===== src/rtl/point_mem_arbiter.sv =====
// Arbiter sharing one synchronous memory between a single-word core port and a point burst port.
// Build with PT_ARB_CORE_PRIO_EN defined to give the core fixed priority over the point port.
module point_mem_arbiter #(
    parameter int BEATS = 8
) (
    input  logic                clk,
    input  logic                rst,
    input  logic                core_req,
    input  logic                core_we,
    input  logic [31:0]         core_addr,
    input  logic [31:0]         core_wdata,
    output logic [31:0]         core_rdata,
    output logic                core_ack,
    input  logic                pt_req,
    input  logic                pt_we,
    input  logic [31:0]         pt_addr,
    input  logic [32*BEATS-1:0] pt_wdata,
    output logic [32*BEATS-1:0] pt_rdata,
    output logic                pt_ack,
    output logic [31:0]         mem_addr,
    output logic [31:0]         mem_wdata,
    output logic                mem_we,
    input  logic [31:0]         mem_rdata,
    output logic                busy
);

    localparam int W  = 32 * BEATS;
    localparam int RW = 32 * (BEATS - 1);
    localparam int CW = (BEATS > 1) ? $clog2(BEATS) : 1;
    localparam logic [CW-1:0] LAST = CW'(BEATS - 1);

    typedef enum logic [2:0] {
        IDLE,
        C_ISSUE,
        C_DONE,
        B_RUN,
        B_LAST
    } state_t;

    state_t          state, state_d;
    logic            last_grant, last_grant_d;
    logic [CW-1:0]   cnt, cnt_d;
    logic            op_we, op_we_d;
    logic [W-1:0]    wbuf, wbuf_d;
    logic [RW-1:0]   rbuf, rbuf_d;
    logic [31:0]     mem_addr_d, mem_wdata_d, core_rdata_d;
    logic [W-1:0]    pt_rdata_d;
    logic            mem_we_d, core_ack_d, pt_ack_d, busy_d;
    logic            c_ok, p_ok, core_first;
    logic            unused_bits;

    // last_grant = 1 means the point port was served last
`ifdef PT_ARB_CORE_PRIO_EN
    assign core_first = 1'b1;
`else
    assign core_first = last_grant;
`endif

    assign unused_bits = ^{core_addr[1:0], pt_addr[1:0], wbuf[31:0], last_grant};

    always_comb begin
        state_d      = state;
        last_grant_d = last_grant;
        cnt_d        = cnt;
        op_we_d      = op_we;
        wbuf_d       = wbuf;
        rbuf_d       = rbuf;
        mem_addr_d   = mem_addr;
        mem_wdata_d  = mem_wdata;
        mem_we_d     = mem_we;
        core_rdata_d = core_rdata;
        pt_rdata_d   = pt_rdata;
        core_ack_d   = 1'b0;
        pt_ack_d     = 1'b0;
        busy_d       = busy;
        // a requester still showing its ack is finishing the last access
        c_ok         = core_req && !core_ack;
        p_ok         = pt_req && !pt_ack;

        unique case (state)
            IDLE: begin
                mem_we_d = 1'b0;
                busy_d   = 1'b0;
                if (c_ok && (!p_ok || core_first)) begin
                    state_d      = C_ISSUE;
                    last_grant_d = 1'b0;
                    op_we_d      = core_we;
                    mem_addr_d   = {core_addr[31:2], 2'b00};
                    mem_wdata_d  = core_wdata;
                    mem_we_d     = core_we;
                    busy_d       = 1'b1;
                end else if (p_ok) begin
                    state_d      = B_RUN;
                    last_grant_d = 1'b1;
                    op_we_d      = pt_we;
                    wbuf_d       = pt_wdata;
                    cnt_d        = '0;
                    mem_addr_d   = {pt_addr[31:2], 2'b00};
                    mem_wdata_d  = pt_wdata[31:0];
                    mem_we_d     = pt_we;
                    busy_d       = 1'b1;
                end
            end
            C_ISSUE: begin
                mem_we_d = 1'b0;
                state_d  = C_DONE;
            end
            C_DONE: begin
                if (!op_we) core_rdata_d = mem_rdata;
                core_ack_d = 1'b1;
                busy_d     = 1'b0;
                state_d    = IDLE;
            end
            B_RUN: begin
                // read data lags the address by one beat
                if (!op_we && cnt != '0)
                    rbuf_d[32*(int'(cnt)-1) +: 32] = mem_rdata;
                if (cnt == LAST) begin
                    mem_we_d = 1'b0;
                    state_d  = B_LAST;
                end else begin
                    cnt_d       = cnt + 1'b1;
                    mem_addr_d  = mem_addr + 32'd4;
                    mem_wdata_d = wbuf[32*(int'(cnt)+1) +: 32];
                end
            end
            B_LAST: begin
                if (!op_we) pt_rdata_d = {mem_rdata, rbuf};
                pt_ack_d = 1'b1;
                busy_d   = 1'b0;
                cnt_d    = '0;
                state_d  = IDLE;
            end
            default: begin
                mem_we_d = 1'b0;
                busy_d   = 1'b0;
                state_d  = IDLE;
            end
        endcase
    end

    always_ff @(posedge clk or posedge rst) begin
        if (rst) state <= IDLE;
        else     state <= state_d;
    end

    always_ff @(posedge clk or posedge rst) begin
        if (rst) begin
            last_grant <= 1'b1;
            cnt        <= '0;
            op_we      <= 1'b0;
            wbuf       <= '0;
            rbuf       <= '0;
            mem_addr   <= '0;
            mem_wdata  <= '0;
            mem_we     <= 1'b0;
            core_rdata <= '0;
            pt_rdata   <= '0;
            core_ack   <= 1'b0;
            pt_ack     <= 1'b0;
            busy       <= 1'b0;
        end else begin
            last_grant <= last_grant_d;
            cnt        <= cnt_d;
            op_we      <= op_we_d;
            wbuf       <= wbuf_d;
            rbuf       <= rbuf_d;
            mem_addr   <= mem_addr_d;
            mem_wdata  <= mem_wdata_d;
            mem_we     <= mem_we_d;
            core_rdata <= core_rdata_d;
            pt_rdata   <= pt_rdata_d;
            core_ack   <= core_ack_d;
            pt_ack     <= pt_ack_d;
            busy       <= busy_d;
        end
    end

endmodule


===== config.mk =====
export PLATFORM = ihp-sg13g2
export DESIGN_NAME = point_mem_arbiter
export DESIGN_NICKNAME = d
export VERILOG_FILES = /design/src/rtl/point_mem_arbiter.sv
export SDC_FILE = /design/constraint.sdc
export NUM_CORES = 2
export LEC_CHECK = 0
export BUFFER_PORTS_ARGS = -buffer_cell sg13g2_buf_2
export CORE_ASPECT_RATIO = 1.25
export CORE_MARGIN = 22
export CORE_UTILIZATION = 50
export CTS_BUF_LIST = sg13g2_buf_2
export CTS_CLUSTER_SIZE = 5
export DETAILED_ROUTE_END_ITERATION = 16
export PLACE_DENSITY = 0.71
export SETUP_SLACK_MARGIN = 0.5
export SYNTH_ARGS = -nofsm -noshare
export SYNTH_HDL_FRONTEND = slang
export SYNTH_SLANG_ARGS = --single-unit

===== constraint.sdc =====
create_clock -name clk -period 17.37 [get_ports clk]
set_input_delay 0.8685 -clock clk [delete_from_list [all_inputs] [get_ports clk]]
set_output_delay 0.8685 -clock clk [all_outputs]
set_load 0.02 [all_outputs]

### Word-level counts from Yosys, hierarchy flattened

Index checks and enable logic that the tools add are counted.

| cells by class | value |
|---|---|
| add/subtract/negate cells | 5 |
| multipliers | 0 |
| div/mod/pow operators | 0 |
| order comparisons | 0 |
| equal/unequal tests | 10 |
| shift-type cells | 3 |
| mux-type cells | 30 |
| bitwise gates (word level) | 3 |
| reduce and logical (&&, ||, !) cells | 25 |

Operator list:

| operator | count |
|---|---|
| $shiftx 256x10->32 | 1 |
| $bwmux 224 | 1 |
| $shift 32x33->224 const A | 1 |
| $shiftx 32x33->224 | 1 |
| $mux 32 | 6 |
| $pmux 32 s2 | 2 |
| $neg 9->33 | 1 |
| $add 32x3->32 const B | 1 |
| $mux 3 | 6 |
| $pmux 3 s3 | 2 |
| $reduce_and 2->1 | 6 |
| $mux 1 | 11 |
| $ne 2x2->1 const B | 4 |
| $eq 3x2->1 const B | 2 |
| $eq 3x3->1 const B | 2 |
| $reduce_and 3->1 | 2 |
| $reduce_bool 3->1 | 2 |
| $add 3x1->4 const B | 1 |
| $logic_and 1x1->1 | 4 |
| $logic_not 1->1 | 4 |
| $reduce_and 4->1 | 1 |
| $reduce_bool 2->1 | 2 |
| $reduce_or 2->1 | 2 |
| $sub 3x1->4 const B | 1 |
| 8 further kinds | 10 |

| word-level totals | value |
|---|---|
| flip-flop bits (word level) | 844 |
| latch bits | 0 |
| memory bits (writable) | 0 |
| memory bits (read-only) | 0 |
| bits of input ports | 390 |
| output and inout bits | 356 |
| word-level logic and storage cells | 90 |
| memories kept | 0 |

### Longest topological paths before layout

| depth | value |
|---|---|
| depth in word-level cells | 7 |
| depth in mapped cells | 11 |
| gate-level depth less buffers | 6 |

### Least setup slack after synthesis

OpenSTA, ideal clock, no wires.

| timing | value |
|---|---|
| path type | input to register |
| start | in core_req |
| end | reg mem_addr[2] |
| setup time | 0.121 ns |
| arrival time | 1.725 ns |
| data required time | 17.249 ns |
| slack | 15.524 ns |
| cell stages on the path | 8 |
| path buffers | 3 |
| path through | nor2b_1 and2_1 buf_1 buf_4 buf_4 mux2_1 a221oi_1 inv_1 |

| on the way | value |
|---|---|
| cells in the longest elaborated chain, start to end | 4 |
| elaborated cells on any way between the ends | 6 |
| those cells by class | eq/ne (1); mux (2); reduce/logical (3) |

Ends and longest elaborated chain:

| item | RTL line | text |
|---|---|---|
| start, declared | 8 | `input logic core_req,` |
| $logic_and 1x1->1 * | 77 | `c_ok = core_req && !core_ack;` |
| $logic_and 1x1->1 * | 84 | `if (c_ok && (!p_ok \|\| core_first)) begin` |
| $ne 3x3->1 (no source line) or $mux 32 (tied branches) | -- |  |
| $reduce_and 3->1 (no source line) or $pmux 32 s2 (tied branches) | -- |  |
| end signal, assigned | 168 | `mem_addr <= mem_addr_d;` |
| end, declared | 20 | `output logic [31:0] mem_addr,` |

Every way passes the cells marked *; elsewhere a longest branch is shown, timed or not.
A chain may end at the register's enable or synchronous reset.

### Final worst setup path

| timing | value |
|---|---|
| start | reg pt_ack |
| end | reg wbuf[148] |

| on the way | value |
|---|---|
| cells in the longest elaborated chain, start to end | 7 |

Ends and longest elaborated chain:

| item | RTL line | text |
|---|---|---|
| start, declared | 19 | `output logic pt_ack,` |
| start signal, assigned | 174 | `pt_ack <= pt_ack_d;` |
| $logic_not 1->1 * | 78 | `p_ok = pt_req && !pt_ack;` |
| $logic_and 1x1->1 * | 78 |  |
| $logic_not 1->1 | 84 |  |
| $logic_or 1x1->1 | 84 |  |
| $logic_and 1x1->1 | 84 |  |
| $not 1->1 (no source line) | -- |  |
| $reduce_and 3->1 (no source line) * | -- |  |
| end signal, assigned | 166 | `wbuf <= wbuf_d;` |
| end, declared | 44 | `logic [W-1:0] wbuf, wbuf_d;` |

Marked as above.

==> flow_metrics.py <==
metrics = {
    "run_status": {
        "status": "complete, but fails checks",
        "violations": "fanout limit",
    },
    "power_and_ir_drop": {
        "power_mw": 5.49,
        "peakVddDrop_mv": 1.10,
        "p_int_mw": 4.22,
        "pwr-share-seq": 0.645,
        "p_clk_frac": 0.135,
        "switchingPower_mw": 1.26,
        "p_sw_frac": 0.230,
        "combPwrFrac": 0.220,
        "p_per_area_nw_per_um2": 76.3,
        "leakagePower_nw": 3780,
    },
    "final_layout": {
        "antenna_cells": 0,
        "fill_cells": 6137,
        "multiInputGateArea_um2": 20200,
        "syn_to_final_growth_pct": 14.0,
        "fin_cells": 3535,
        "layout-drive-gt1-share": 0.283,
        "layout.nets": 3843,
        "seq_area_um2": 39700,
        "fin_area_um2": 71900,
        "fin_util": 0.577,
    },
    "synthesis": {
        "synth.largest_area_cell": "dfrbpq_1",
        "ys_seq_area_frac": 0.629,
        "synth_top_area_frac": 0.629,
        "synth.ff_latch_count": 810,
        "netlist_area_um2": 63100,
        "ys_warn_count": 1,
        "syn_inst": 2353,
        "ys_types": 36,
        "synth_area_leaders": "dfrbpq_1 63%, mux2_1 23%, buf_8 2.2%",
        "syn_avg_cell_area_um2": 26.8,
    },
    "place": {
        "hpwl_mm": 116,
        "gp_congestion": 0.657,
        "place_area_um2": 69300,
        "portBuffers": 739,
        "dp_cells": 3223,
    },
    "sta": {
        "hold_viol": 0,
        "setup_viol": 0,
        "worst-slew-pin-transition_ns": 1.24,
        "slew_viol_final": 0,
        "period_share": 0.158,
        "clock_skew_ns": 0.0460,
        "rsz0062_at_grt": "false",
        "fmax_ghz": 0.365,
        "slew_headroom": 0.504,
        "tns_ns": 0,
        "period_needed_ns": 2.74,
        "drv_fanout": 1,
    },
    "hold_path": {
        "min_to": "pt_rdata[176]",
        "hold_path_startpoint": "rbuf[176]",
        "hold_path.class": "reg -> reg",
        "min_path_cells": 1,
    },
    "global_route": {
        "grt_max_degree": 17,
        "grt_usage": 0.115,
        "grt_antenna_before_repair": 1,
        "grt_overflow": 0,
        "grt_pass1_vias": 24715,
        "grt_pass1_wl_mm": 208,
    },
    "drt": {
        "route.detailed.drc": 0,
        "wl_per_cell_um": 41.0,
        "dr.first_iter.drc_count": 1020,
        "via_count": 22611,
        "drtPass1Iterations": 4,
        "drt-total-wl_mm": 145,
        "drt-vias-per-instance": 6.40,
        "antenna_left": 0,
    },
    "critical_path": {
        "critPathRequiredTime_ns": 17.97,
        "criticalPathCategory": "reg -> reg",
        "rr_endpoint": "wbuf[148]",
        "crit_path_end_kind": "register",
        "crit_path_start_kind": "register",
        "cp.arrival_ns": 3.34,
        "reg2reg_from": "pt_ack",
        "reg2reg_slack_ns": 14.63,
        "cp_max_fo": 8,
        "ff2ff_path_depth": 10,
    },
    "floorplanning": {
        "taps": 0,
        "io_pins": 746,
        "core_area_um2": 125000,
        "dieHeight_um": 441,
        "initial_utilization": 0.506,
        "std_cell_rows": 104,
        "die_x_um": 362,
        "dieArea_um2": 160000,
    },
    "clock_network": {
        "clk_pin_slew_worst_paths_ns": 0.06,
        "root_buffer": "buf_2",
        "htree_levels": 5,
        "tritoncts": "done",
        "cts_buffers": 228,
        "insertion_delay_ns": 0.73,
        "postCtsHoldBufs": 0,
        "clk_path_buf_depth": 4,
        "post_cts_resized": 0,
        "cts_setup_buffers": 0,
        "cts_sinks": 810,
    },
    "flow_run": {
        "drv_cap": 0,
    },
}
## kinds of logic after synthesis
kind of cell	after synthesis	share of synthesized area
AOI/OAI and AO/OA	221	0.0370
buffers and inverters	245	0.0507
DFF	810	0.629
muxes	829	0.249
other	1	0.000115
and+or+nand+nor	247	0.0346
## layout make-up
cell class              instances  area share
flip-flops and latches        810       0.552
inverters                      19     0.00161
multi-input cells            1297       0.281
repair buffers               1095       0.129
tie cells                       2    0.000202
clock buffers                 241      0.0304
clock inverters                71     0.00583
## metrics by stage
step | hold WS, ns | setup slack [ns]
floorplan | 0.279 | 2.72
global placement | 0.279 | 13.97
detailed placement | 0.298 | 13.90
CTS | 0.233 | 14.62
global route | 0.146 | 14.39
finish | 0.298 | 14.63
## power by group through the flow
stage / Sequential, mW / Combinational (mW) / Clock, mW
3_3_place_gp: 3.55 / 1.17 / 0
3_5_place_dp: 3.58 / 1.20 / 0
2_1_floorplan: 3.69 / 0.881 / 0
4_1_cts: 3.54 / 1.20 / 0.738
5_1_grt: 3.57 / 1.30 / 0.821
6_report: 3.54 / 1.21 / 0.742
## state kept, by name, summed over array words and instances, names as in the netlist
name        flops
pt_rdata      256
rbuf          224
wbuf          224
core_rdata     32
mem_wdata      32
mem_addr       30
cnt             3
state           3
busy            1
core_ack        1
core_first      1
mem_we          1
op_we           1
pt_ack          1
## per-layer routing
metal   wire (µm)  global-route usage  vias up  share of wire
Metal5        118                   0        -        0.00081
Metal4       2100            0.000502       14          0.014
Metal3      73400               0.210      370           0.51
Metal2      69400               0.253    10878           0.48
Metal1          -                   -    11349              -
## critical path: stages, from the launching register on
cell and delay (ns):
dfrbpq_1 0.22, nand3b_1 0.16, a21oi_1 0.21, and2_1 0.29, buf_1 0.26, buf_1 0.24, buf_1 0.26, buf_1 0.24
buf_1 0.25, buf_1 0.26, mux2_1 0.22
## synth_stat cells, drive strengths merged
master and instances:
a21o 7, a21oi 30, a221oi 43, a22oi 41
and2 8, and3 2, and4 8, buf 226
dfrbpq 810, inv 19, mux2 797, mux4 32
nand2 54, nand2b 42, nand3 13, nand3b 5
nand4 14, nor2 66, nor2b 6, nor3 16
nor4 8, o21ai 100, or2 2, or3 3
tielo 1
## layout by cell type (no fill, tap or decap), drive strengths merged
cell type	count
and4	8
mux4	32
tielo	2
o21ai	100
inv	90
nor3	16
a21o	7
a21oi	30
nor2b	6
dfrbpq	810
a22oi	41
and3	2
and2	8
nand2	54
buf	1336
nor4	8
nand2b	42
or2	2
or3	3
mux2	797
nand3	13
a221oi	43
nand4	14
nand3b	5
nor2	66
## how the worst max path moves through the flow
stage | startpoint | endpoint | depth (start not counted)
2_1_floorplan | rst | busy | 1
3_3_place_gp | rst | pt_rdata[246] | 11
3_5_place_dp | rst | pt_rdata[84] | 11
4_1_cts | pt_ack | wbuf[111] | 10
5_1_grt | state[2] | rbuf[105] | 5
6_report | pt_ack | wbuf[148] | 10
No activity file was read; power rests on OpenSTA's default activity.
